`src/rtl/uart_cmd_ctrl.sv`:
```
// UART command-frame sequencer: collects DEV/ADDR/DATA/TAIL, validates, issues one cfg write via req/ack.
// Optional inter-byte idle timeout enabled by defining UART_CMD_TMO_EN (adds BYTE_TMO parameter).
module uart_cmd_ctrl #(
    parameter logic [7:0]  DEV_ID    = 8'h01,
    parameter logic [7:0]  TAIL_BYTE = 8'hAA,
    parameter logic [15:0] ACK_TMO   = 16'd1023
`ifdef UART_CMD_TMO_EN
    ,
    parameter logic [23:0] BYTE_TMO  = 24'd200000
`endif
) (
    input  logic       clk_sys,
    input  logic       rst_n,
    input  logic       rx_vld,
    input  logic [7:0] rx_data,
    input  logic       rx_perr,
    output logic       cfg_wr_req,
    output logic [7:0] cfg_dev,
    output logic [7:0] cfg_addr,
    output logic [7:0] cfg_wdata,
    input  logic       cfg_wr_ack,
    output logic       busy,
    output logic       frm_ok,
    output logic       frm_err,
    output logic [1:0] err_code
);

    typedef enum logic [2:0] {
        S_DEV  = 3'd0,
        S_ADDR = 3'd1,
        S_DATA = 3'd2,
        S_TAIL = 3'd3,
        S_WR   = 3'd4
    } state_t;

    localparam logic [1:0] ERR_PARITY = 2'd0;
    localparam logic [1:0] ERR_TAIL   = 2'd1;
    localparam logic [1:0] ERR_IDLE   = 2'd2;
    localparam logic [1:0] ERR_ACK    = 2'd3;

    state_t      state_q, state_d;
    logic [7:0]  dev_q, dev_d;
    logic [7:0]  addr_q, addr_d;
    logic [7:0]  wdata_q, wdata_d;
    logic        req_q, req_d;
    logic        ok_q, ok_d;
    logic        err_q, err_d;
    logic [1:0]  code_q, code_d;
    logic [15:0] ack_tmr_q, ack_tmr_d;
`ifdef UART_CMD_TMO_EN
    logic [23:0] idle_q, idle_d;
`endif

    always_comb begin
        state_d   = state_q;
        dev_d     = dev_q;
        addr_d    = addr_q;
        wdata_d   = wdata_q;
        req_d     = req_q;
        ok_d      = 1'b0;
        err_d     = 1'b0;
        code_d    = code_q;
        ack_tmr_d = ack_tmr_q;

        case (state_q)
            S_DEV: begin
                if (rx_vld) begin
                    if (rx_perr) begin
                        err_d   = 1'b1;
                        code_d  = ERR_PARITY;
                        state_d = S_DEV;
                    end else begin
                        dev_d   = rx_data;
                        state_d = S_ADDR;
                    end
                end
            end
            S_ADDR: begin
                if (rx_vld) begin
                    if (rx_perr) begin
                        err_d   = 1'b1;
                        code_d  = ERR_PARITY;
                        state_d = S_DEV;
                    end else begin
                        addr_d  = rx_data;
                        state_d = S_DATA;
                    end
                end
            end
            S_DATA: begin
                if (rx_vld) begin
                    if (rx_perr) begin
                        err_d   = 1'b1;
                        code_d  = ERR_PARITY;
                        state_d = S_DEV;
                    end else begin
                        wdata_d = rx_data;
                        state_d = S_TAIL;
                    end
                end
            end
            S_TAIL: begin
                if (rx_vld) begin
                    if (rx_perr) begin
                        err_d   = 1'b1;
                        code_d  = ERR_PARITY;
                        state_d = S_DEV;
                    end else if (rx_data != TAIL_BYTE) begin
                        // The bad terminator is dropped, not reinterpreted as the next DEV.
                        err_d   = 1'b1;
                        code_d  = ERR_TAIL;
                        state_d = S_DEV;
                    end else if (dev_q == DEV_ID) begin
                        req_d     = 1'b1;
                        ack_tmr_d = 16'd0;
                        state_d   = S_WR;
                    end else begin
                        state_d = S_DEV;
                    end
                end
            end
            S_WR: begin
                // Ack takes priority over a timeout expiring in the same cycle.
                if (cfg_wr_ack) begin
                    req_d   = 1'b0;
                    ok_d    = 1'b1;
                    state_d = S_DEV;
                end else if (ack_tmr_q + 16'd1 == ACK_TMO) begin
                    req_d   = 1'b0;
                    err_d   = 1'b1;
                    code_d  = ERR_ACK;
                    state_d = S_DEV;
                end else begin
                    ack_tmr_d = ack_tmr_q + 16'd1;
                end
            end
            default: begin
                req_d   = 1'b0;
                state_d = S_DEV;
            end
        endcase

`ifdef UART_CMD_TMO_EN
        idle_d = 24'd0;
        if ((state_q == S_ADDR) || (state_q == S_DATA) || (state_q == S_TAIL)) begin
            if (!rx_vld) begin
                if (idle_q + 24'd1 == BYTE_TMO) begin
                    err_d   = 1'b1;
                    code_d  = ERR_IDLE;
                    state_d = S_DEV;
                end else begin
                    idle_d = idle_q + 24'd1;
                end
            end
        end
`endif
    end

    always_ff @(posedge clk_sys or negedge rst_n) begin
        if (!rst_n) begin
            state_q   <= S_DEV;
            dev_q     <= 8'd0;
            addr_q    <= 8'd0;
            wdata_q   <= 8'd0;
            req_q     <= 1'b0;
            ok_q      <= 1'b0;
            err_q     <= 1'b0;
            code_q    <= 2'd0;
            ack_tmr_q <= 16'd0;
        end else begin
            state_q   <= state_d;
            dev_q     <= dev_d;
            addr_q    <= addr_d;
            wdata_q   <= wdata_d;
            req_q     <= req_d;
            ok_q      <= ok_d;
            err_q     <= err_d;
            code_q    <= code_d;
            ack_tmr_q <= ack_tmr_d;
        end
    end

`ifdef UART_CMD_TMO_EN
    always_ff @(posedge clk_sys or negedge rst_n) begin
        if (!rst_n) begin
            idle_q <= 24'd0;
        end else begin
            idle_q <= idle_d;
        end
    end
`endif

    assign cfg_wr_req = req_q;
    assign cfg_dev    = dev_q;
    assign cfg_addr   = addr_q;
    assign cfg_wdata  = wdata_q;
    assign busy       = (state_q == S_WR);
    assign frm_ok     = ok_q;
    assign frm_err    = err_q;
    assign err_code   = code_q;

endmodule

```
`config.mk`:
```
export PLATFORM = ihp-sg13g2
export DESIGN_NAME = uart_cmd_ctrl
export DESIGN_NICKNAME = d
export VERILOG_FILES = /design/src/rtl/uart_cmd_ctrl.sv
export SDC_FILE = /design/constraint.sdc
export NUM_CORES = 1
export LEC_CHECK = 0
export BUFFER_PORTS_ARGS = -buffer_cell sg13g2_buf_2
export CORE_MARGIN = 20
export CORE_UTILIZATION = 50
export CTS_CLUSTER_SIZE = 8
export DETAILED_ROUTE_END_ITERATION = 10
export GPL_TIMING_DRIVEN = 1
export PLACE_DENSITY = 0.85
export SLEW_MARGIN = 20
export SYNTH_ARGS = -nofsm -noshare
export SYNTH_HDL_FRONTEND = slang
export SYNTH_SLANG_ARGS = --single-unit
```
`constraint.sdc`:
```
create_clock -name clk_sys -period 1.8 [get_ports clk_sys]
set_clock_uncertainty 0.05 [all_clocks]
set_input_delay 0 -clock clk_sys [delete_from_list [all_inputs] [get_ports clk_sys]]
set_output_delay 0 -clock clk_sys [all_outputs]
set_load 0.02 [all_outputs]
```
# --- After elaboration in Yosys (flattened, before gate mapping) ---
# Cells that the tools add are included.
op_classes:
  add_sub_neg: 1
  multipliers: 0
  n_div: 0
  order_cmp: 0
  eq_ne: 21
  n_shift: 0
  mux: 45
  bitwise_logic: 2
  n_reduce_logical: 11
ops:
  columns: ["cell", "count"]
  rows:
  - ["$mux W16", 6]
  - ["$pmux W16 S2", 1]
  - ["$mux W3", 9]
  - ["$mux W2", 9]
  - ["$ne A2 B2 Y1 const B", 9]
  - ["$add A16 B1 Y16 const B", 1]
  - ["$eq A16 B10 Y1 const B", 1]
  - ["$mux W1", 16]
  - ["$pmux W3 S5", 1]
  - ["$reduce_and A7 Y1", 2]
  - ["$reduce_and A3 Y1", 3]
  - ["$eq A8 B1 Y1 const B", 1]
  - ["$ne A8 B8 Y1 const B", 1]
  - ["$eq A3 B2 Y1 const B", 2]
  - ["$ne A2 B1 Y1 const B", 3]
  - ["$pmux W1 S3", 2]
  - ["$pmux W2 S3", 1]
  - ["$reduce_and A6 Y1", 1]
  - ["$reduce_and A5 Y1", 1]
  - ["$eq A3 B1 Y1 const B", 1]
  - ["$eq A3 B3 Y1 const B", 1]
  - ["$logic_not A3 Y1", 1]
  - ["$ne A3 B2 Y1 const B", 1]
  - ["$ne A3 B3 Y1 const B", 1]
  - ["4 further kinds", 5]
totals:
  ff_bits: 48
  latchBits: 0
  ramBits: 0
  rom_bits: 0
  input_bits: 13
  out_inout_bits: 30
  elab_cells: 89
  mem_count: 0

# --- Depth between registers and ports, before layout ---
# Gate-level depths: netlist of the first run.
depth:
  ltp_word: 6
  mapped_depth: 8
  mapped_depth_nobuf: 7

# --- Least setup slack after synthesis of the first run ---
# OpenSTA, ideal clock, no wires.
synth_timing:
  kind: "register to register"
  start: "reg ack_tmr_q[0]"
  end: "reg req_q (netlist: cfg_wr_req)"
  setup_ps: 133
  arrival_ps: 1244
  t_required_ps: 1617
  setup_slack_ps: 373
  path_stages_with_launch: 7
  path_buffers: 0
  synth_period_minus_slack_ps: 1427
  cell_sequence: "dfrbpq_1 -> nand3_1 -> nor4_2 -> mux2_2 -> nor4_2 -> nand2b_2 -> a22oi_1"
synth_via:
  elab_chain_cells: 4
synth_lines:
  columns: ["element", "line", "text"]
  rows:
  - ["start: declaration", "49", "logic [15:0] ack_tmr_q, ack_tmr_d;"]
  - ["start signal: assignment", "179", "ack_tmr_q <= ack_tmr_d;"]
  - ["$add A16 B1 Y16", "128", "end else if (ack_tmr_q + 16'd1 == ACK_TMO) begin"]
  - ["$eq A16 B10 Y1", "128", null]
  - ["$ne A3 B2 Y1 (no source line)", null, null]
  - ["$reduce_and A6 Y1 (no source line)", null, null]
  - ["end signal: assignment", "175", "req_q <= req_d;"]
  - ["end: declaration", "45", "logic req_q, req_d;"]
# No other way between the ends.
# A chain may end at the register's enable or synchronous reset.

# --- Worst setup path in the final report of the first run ---
layout_timing:
  start: "reg ack_tmr_q[0]"
  end: "reg code_q[0] (netlist: err_code[0])"
layout_via:
  elab_chain_cells: 4
layout_lines:
  columns: ["element", "line", "text"]
  rows:
  - ["$add A16 B1 Y16", "128", null]
  - ["$eq A16 B10 Y1", "128", null]
  - ["$ne A2 B1 Y1 (no source line)", null, null]
  - ["$reduce_and A7 Y1 (no source line)", null, null]
  - ["end signal: assignment", "178", "code_q <= code_d;"]
  - ["end: declaration", "48", "logic [1:0] code_q, code_d;"]
# No other way between the ends.

==> results.toml, run 1 <==
[timing]
hold_slack_ns = 0.267
slew_viol_final = 0
fin_crit_sh = 0.891
tns_ns = 0
clock.fmax_mhz = 624
finalCriticalPeriod_ns = 1.60
slew-limit-headroom = 0.812
fanout_violations = 0
worstMarginPinSlew_ns = 0.472
finalHoldViolCount = 0
setup_slack_ns = 0.197
setup_viol = 0
rsz0062_at_grt = "false"

[setup_path]
crit_arrival_ns = 1.65
critPathRequiredTime_ns = 1.85
crit_type = "reg -> reg"
setup.worst_path.end_class = "flop"
worstPathMaxFanout = 8
critPathLaunch = "ack_tmr_q[0]"
cp-start-kind = "flop"
rr_startpoint = "ack_tmr_q[0]"

[placement]
dp_hpwl_um = 6230
gp_congestion = 0.469
dp_slack_ns = 0.221
io_buffer_count = 42

[clocking]
cts_setup_buffers = 0
clk_latency_ns = 0.23
cts_buffers = 9
clk_path_buf_depth = 2
path_clk_slew_ns = 0.05
cts_htree_levels = 3
cts_tree = "built"
cts_resized = 0
cts-root-buf = "buf_4"
clkSinkCount = 48

[global_routing]
grt_use_total = 0.0649
grt_pass1_wl_um = 12700
grt_max_degree = 9
grt_overflow = 0
grt_pass1_vias = 1948
antenna_found_initial = 0

[power]
ir_worst_vdd_mv = 4.96
power.density_nw_per_um2 = 552
p_leak_nw = 218

[route]
drt_wl_total_um = 8060
vias = 1957
drcViolationCount = 0
wire_per_inst_um = 26.3
ant_nets = 0
drt_iter0_markers = 121
viasPerCell = 6.40
dr.pass1.iters = 4

[die]
die_area_um2 = 17600
ioPinCount = 43
core_region_area_um2 = 8010
die_y_um = 133
die_x_um = 133
rows = 23
start_util = 0.536
n_tap_cell = 0

[yosys]
synthCells = 230
synth_area_um2 = 4300
synth_area_per_cell_um2 = 18.7
ys_ff_latch = 48
syn_nets = 243
yosysUniqueCellTypes = 30
synth_seq_area_share = 0.547
ys.flop_type = "dfrbpq_1"
synth_warnings = 1

[cells_and_area]
fin_nets = 321
n_antenna_cell = 0
finish.utilization = 0.635
drive_above_1_share = 0.193
syn2layout_area_growth_pct = 18.4
most-common-layout-cells = "dfrbpq_1, buf_2, nand3_1, mux2_1, buf_1"
mostFrequentLayoutCell = "dfrbpq_1"

[status]
outcome = "completed"

[hold_path]
min_from = "err_code[0]"
hold_class = "reg -> reg"

[job]
maxCapViolCount = 0
synth_stat cells, types with 2 or more instances:
| master | n | share of area |
|---|---|---|
| dfrbpq_1 | 48 | 0.55 |
| or2_1 | 2 | 0.0042 |
| nand3b_1 | 5 | 0.015 |
| nand4_1 | 6 | 0.015 |
| nor4_1 | 4 | 0.010 |
| nor4_2 | 5 | 0.025 |
| xnor2_1 | 3 | 0.010 |
| o21ai_1 | 13 | 0.027 |
| inv_1 | 15 | 0.019 |
| nand2_1 | 16 | 0.027 |
| a21oi_1 | 5 | 0.011 |
| nand2b_1 | 3 | 0.0063 |
| mux2_1 | 25 | 0.11 |
| nor2_1 | 15 | 0.025 |
| nor3_1 | 7 | 0.015 |
| and2_1 | 6 | 0.013 |
| buf_1 | 3 | 0.0051 |
| or4_1 | 4 | 0.014 |
| nand3_1 | 25 | 0.053 |
| buf_2 | 5 | 0.011 |
| a22oi_1 | 6 | 0.015 |
stage by stage:
| stage | cell area, µm² | power (mW) | cells |
|---|---|---|---|
| CTS | 5090 | 2.83 | 306 |
| finish | 5090 | 2.81 | 306 |
| detailed placement | 4760 | 2.42 | 285 |
| global placement | 4760 | 2.40 | 285 |
| global route | 5090 | 2.92 | 306 |
| floorplan | 4300 | 2.15 | 230 |
per-layer routing:
metal | up-vias | share of wire | wire length [µm] | global-route usage
Metal1 | 1012 | - | - | -
Metal2 | 905 | 0.54 | 4390 | 0.180
Metal3 | 40 | 0.42 | 3410 | 0.0909
Metal4 | 0 | 0.033 | 262 | 0
Metal5 | - | 0 | 0 | 0
logic make-up (layout without fill, tap and decap cells):
family,count (synthesis),after routing,synth area share
simple gates,102,102,0.233
flops,48,48,0.547
compound gates,26,26,0.0595
mux,26,26,0.110
buf+inv,24,100,0.0363
xor+xnor,4,4,0.0135
area by class of cell:
class	count	area [µm²]
sequential	48	2350
timing repair buffer	75	729
multi-input combinational	158	1790
inverter	16	88.9
clock buffer	9	131
fill	376	2920
sequential cells by signal (all words and copies together) (netlist names):
signal,count
cfg_wdata,8
frm_ok,1
frm_err,1
cfg_addr,8
state_q,3
ack_tmr_q,16
err_code,2
cfg_wr_req,1
cfg_dev,8
path summary, 6_finish.rpt:
check,endpoint,slack [ns],depth (start not counted)
min,err_code[0],0.27,2
max,err_code[0],0.20,6
max reg2reg,err_code[0],0.20,6
min reg2reg,err_code[0],0.27,2
min in group asynchronous,ack_tmr_q[11],0.31,2
max in group asynchronous,cfg_dev[7],0.86,4
critical path, stage by stage (launching register included):
cell	delay, ns
dfrbpq_1	0.25
nand3_1	0.25
nor4_2	0.30
mux2_2	0.25
nor4_2	0.18
o21ai_1	0.10
a22oi_1	0.10
timing repair:
item | 4_1_cts | 5_1_grt
hold buffers | 12 | 0
setup endpoints to repair | 0 | 0
endpoints found under the hold margin | 33 | 0
where the power goes:
group          internal [mW]  total [mW]  switching [mW]
clock                  0.184       0.400           0.216
combinational          0.273       0.561           0.287
sequential              1.75        1.85           0.104
Power figures use the tool's default switching activity.
==> run 2: changes to the inputs <==
Clock period 1.8 ns to 1.9 ns, I/O delays scaled along.
==> results.toml, run 2 (synthesized netlist as in run 1, its figures left out) <==
[setup_path]
crit_path_top_delay_cell = "nor4_2"
cp-start-kind = "flop"
crit_type = "reg -> reg"
critPathRequiredTime_ns = 1.95
critical_path.cell_chain = "nand3_1, nor4_2, mux2_2, nor4_2, nand2b_2, o21ai_1"
cp_num_buf_inv = 0
crit_arrival_ns = 1.70
crit_family = "simple AND/OR/NAND/NOR gates"
cpPeakStageDelay_ns = 0.30
worstPathMaxFanout = 8
cpMostUsedCell = "nor4_2"
setup.worst_path.end_class = "flop"

[route]
ant_nets = 0
vias = 1982
viasPerCell = 6.58
dr.pass1.iters = 4
metal4WireLength_um = 284
drcViolationCount = 0
drt_wl_total_um = 8440
wire_per_inst_um = 28.0
route.metal3.wl_um = 3420
wl_metal2_um = 4710
drt_iter0_markers = 87

[cells_and_area]
fin_cells = 301
most-common-layout-cells = "dfrbpq_1, buf_2, nand3_1, mux2_1, nand2_1"
mostFrequentLayoutCell = "dfrbpq_1"
syn2layout_area_growth_pct = 17.6
fillers = 405
fin_nets = 316
n_antenna_cell = 0
fin_area_um2 = 5060
regMostFlops = "ack_tmr_q"
drive_above_1_share = 0.199
largest_register_ffs = 16

[placement]
dp_hpwl_um = 6340
placed_area_um2 = 4730
dp_cells = 280
io_buffer_count = 42
gp_congestion = 0.473

[die]
rows = 23
die_area_um2 = 17600
core_region_area_um2 = 8010
start_util = 0.536
die_y_um = 133
ioPinCount = 43
n_tap_cell = 0
die_x_um = 133

[timing]
rsz0062_at_grt = "false"
fin_crit_sh = 0.869
finalHoldViolCount = 0
slew-limit-headroom = 0.775
clock.fmax_mhz = 606
slew_viol_final = 0
fanout_violations = 0
setup_viol = 0
worstMarginPinSlew_ns = 0.565
finalCriticalPeriod_ns = 1.65
tns_ns = 0

[power]
p_seq_frac = 0.657
power_switching_uw = 592
power.density_nw_per_um2 = 530
p_total_mw = 2.68
internal-power_mw = 2.09
clockPowerShare = 0.142
p_leak_nw = 214
swShare = 0.221
ir_worst_vdd_mv = 4.57
comb_power_share = 0.201

[status]
outcome = "completed"

[clocking]
cts_setup_buffers = 0
path_clk_slew_ns = 0.04
cts_buffers = 9
cts_htree_levels = 3
clk_latency_ns = 0.23
cts_resized = 0
cts_tree = "built"
clkSinkCount = 48
clk_path_buf_depth = 2
cts-root-buf = "buf_4"
cts.hold.buffers_added = 12

[global_routing]
grt_overflow = 0
antenna_found_initial = 0
grt_pass1_vias = 2001
grt_use_total = 0.0674
grt_pass1_wl_um = 13100
grt_max_degree = 9

[job]
maxCapViolCount = 0

[hold_path]
hold_class = "reg -> reg"
## run 2: cell type report
cell class              count  area [µm²]  share of cell area
inverters                  16        88.9              0.0176
flip-flops and latches     48        2350               0.465
clock buffers               9         131              0.0258
multi-input cells         158        1790               0.354
repair buffers             70         695               0.137
## run 2: worst paths after layout
check / startpoint / endpoint / slack [ns] / cells past startpoint
min in group asynchronous: rst_n / ack_tmr_q[11] / 0.30 / 2
max in group asynchronous: rst_n / cfg_addr[5] / 0.97 / 4
worst max-delay path: ack_tmr_q[0] / ack_tmr_q[0] / 0.25 / 6
worst max register to register: ack_tmr_q[0] / ack_tmr_q[0] / 0.25 / 6
worst min register to register: state_q[2] / cfg_wr_req / 0.25 / 1
worst min-delay path: state_q[2] / cfg_wr_req / 0.25 / 1
## run 2: per-layer routing
layer	vias up	share of wire	GRT usage
Metal2	936	0.56	0.186
Metal4	2	0.034	0
Metal5	-	0.0018	0
Metal3	43	0.41	0.0948
Metal1	1001	-	-
## run 2: power groups by stage
stage,clock (mW),combinational [mW],sequential [mW]
6_report,0.380,0.539,1.76
5_1_grt,0.418,0.581,1.78
4_1_cts,0.387,0.545,1.75
3_5_place_dp,0,0.530,1.77
3_3_place_gp,0,0.516,1.76
2_1_floorplan,0,0.170,1.87
## run 2: stage by stage
stage | hold slack (ns) | util | setup WS (ns)
finish | 0.249 | 0.631 | 0.249
global route | 0.272 | 0.631 | 0.129
CTS | 0.249 | 0.631 | 0.247
detailed placement | 0.160 | 0.590 | 0.269
global placement | 0.164 | 0.590 | 0.348
floorplan | 0.0365 | - | 0.473
==> run 3: changes to the inputs <==
Settings changed: PLACE_DENSITY 0.85 to 0.88.
Clock period 1.9 ns to 1.4 ns, I/O delays scaled along.
==> results.toml, run 3 (synthesized netlist as in run 1, its figures left out) <==
[timing]
finalCriticalPeriod_ns = 1.44
setup_viol = 5
worstMarginPinSlew_ns = 0.292
slew-limit-headroom = 0.884
slew_viol_final = 0
fanout_violations = 0
fin_crit_sh = 1.03
setup_slack_ns = -0.0404
rsz0062_at_grt = "true"
finalHoldViolCount = 0
clock.fmax_mhz = 694

[setup_path]
crit_path_top_delay_cell = "mux2_2"
cp_num_buf_inv = 1
r2r_slack_ns = -0.04
critPathRequiredTime_ns = 1.46
cp-start-kind = "flop"
critical_path.cell_chain = "nand3_1, buf_1, nor4_2, mux2_2, nor4_2, nand2b_2, o21ai_1"
cpPeakStageDelay_ns = 0.23
worstPathMaxFanout = 4
crit_type = "reg -> reg"
cpMostUsedCell = "nor4_2"
setup.worst_path.end_class = "flop"
crit_arrival_ns = 1.50
crit_family = "simple AND/OR/NAND/NOR gates"

[power]
power.density_nw_per_um2 = 691
ir_worst_vdd_mv = 5.09
p_leak_nw = 201
p_total_mw = 3.73

[global_routing]
grt_pass1_vias = 2108
grt_max_degree = 9
grt_use_total = 0.0713
grt_pass1_wl_um = 13900
antenna_found_initial = 0
grt_overflow = 0

[placement]
dp_cells = 306
dp_slack_ns = -0.0209
io_buffer_count = 42
dp_hpwl_um = 6240
gp_congestion = 0.470

[route]
viasPerCell = 6.43
vias = 2200
dr.pass1.iters = 4
wire_per_inst_um = 26.6
drt_wl_total_um = 9100
drcViolationCount = 0
drt_iter0_markers = 173
ant_nets = 0

[die]
rows = 23
die_x_um = 133
die_y_um = 133
core_region_area_um2 = 8010
die_area_um2 = 17600
ioPinCount = 43
start_util = 0.536
n_tap_cell = 0

[clocking]
clk_latency_ns = 0.23
cts_buffers = 9
clk_path_buf_depth = 2
cts_htree_levels = 3
clkSinkCount = 48
cts-root-buf = "buf_4"
cts_tree = "built"
path_clk_slew_ns = 0.05

[status]
outcome = "complete, but fails checks"
violations = "negative setup slack"

[cells_and_area]
most-common-layout-cells = "buf_1, buf_2, dfrbpq_1, nand3_1, mux2_1"
drive_above_1_share = 0.208
n_antenna_cell = 0
mostFrequentLayoutCell = "buf_1"
syn2layout_area_growth_pct = 25.6
regMostFlops = "ack_tmr_q"
fin_cells = 342
fillers = 362
fin_nets = 350
largest_register_ffs = 16

[hold_path]
hold_class = "reg -> reg"

[job]
maxCapViolCount = 0
[run 3: stage by stage]
stage | cell area (µm²) | util | setup TNS, ns | hold WS (ns)
after global placement | 4930 | 0.615 | 0 | 0.165
after global routing | 5400 | 0.674 | -0.523 | 0.284
after detailed placement | 4930 | 0.615 | -0.0461 | 0.164
final | 5400 | 0.674 | -0.148 | 0.271
after floorplan | 4300 | - | 0 | 0.0365
after CTS | 5330 | 0.665 | -0.00153 | 0.273
[run 3: worst paths after layout]
path,startpoint,endpoint,depth (start not counted)
setup / recovery,ack_tmr_q[8],ack_tmr_q[0],7
hold reg to reg,cfg_addr[6],cfg_addr[6],1
hold / removal,cfg_addr[6],cfg_addr[6],1
max in group asynchronous,rst_n,state_q[0],4
setup reg to reg,ack_tmr_q[8],ack_tmr_q[0],7
min in group asynchronous,rst_n,ack_tmr_q[7],2
[run 3: layout make-up]
type	instances	area, µm²	share of cell area
sequential	48	2360	0.436
timing repair buffer	104	958	0.177
inverter	16	88.9	0.0165
multi-input combinational	158	1820	0.336
clock buffer	16	181	0.0336
[run 3: report_power, final]
group          switching (mW)  internal [mW]
clock                   0.303          0.293
sequential              0.130           2.24
combinational           0.405          0.359
total                   0.838           2.89
[run 3: metal layers]
layer   wire, µm  part of all wire  track usage
Metal4       642             0.071      0.00321
Metal2      4870              0.54        0.193
Metal3      3590              0.39        0.101
Metal5         0                 0            0
[run 3: repair_timing]
action	in CTS	in global routing
cloned	0	0
pin swaps	2	10
setup buffers	1	7
setup endpoints to repair	4	13
resized for setup	1	5
hold endpoints to repair	33	0
hold buffers	12	0
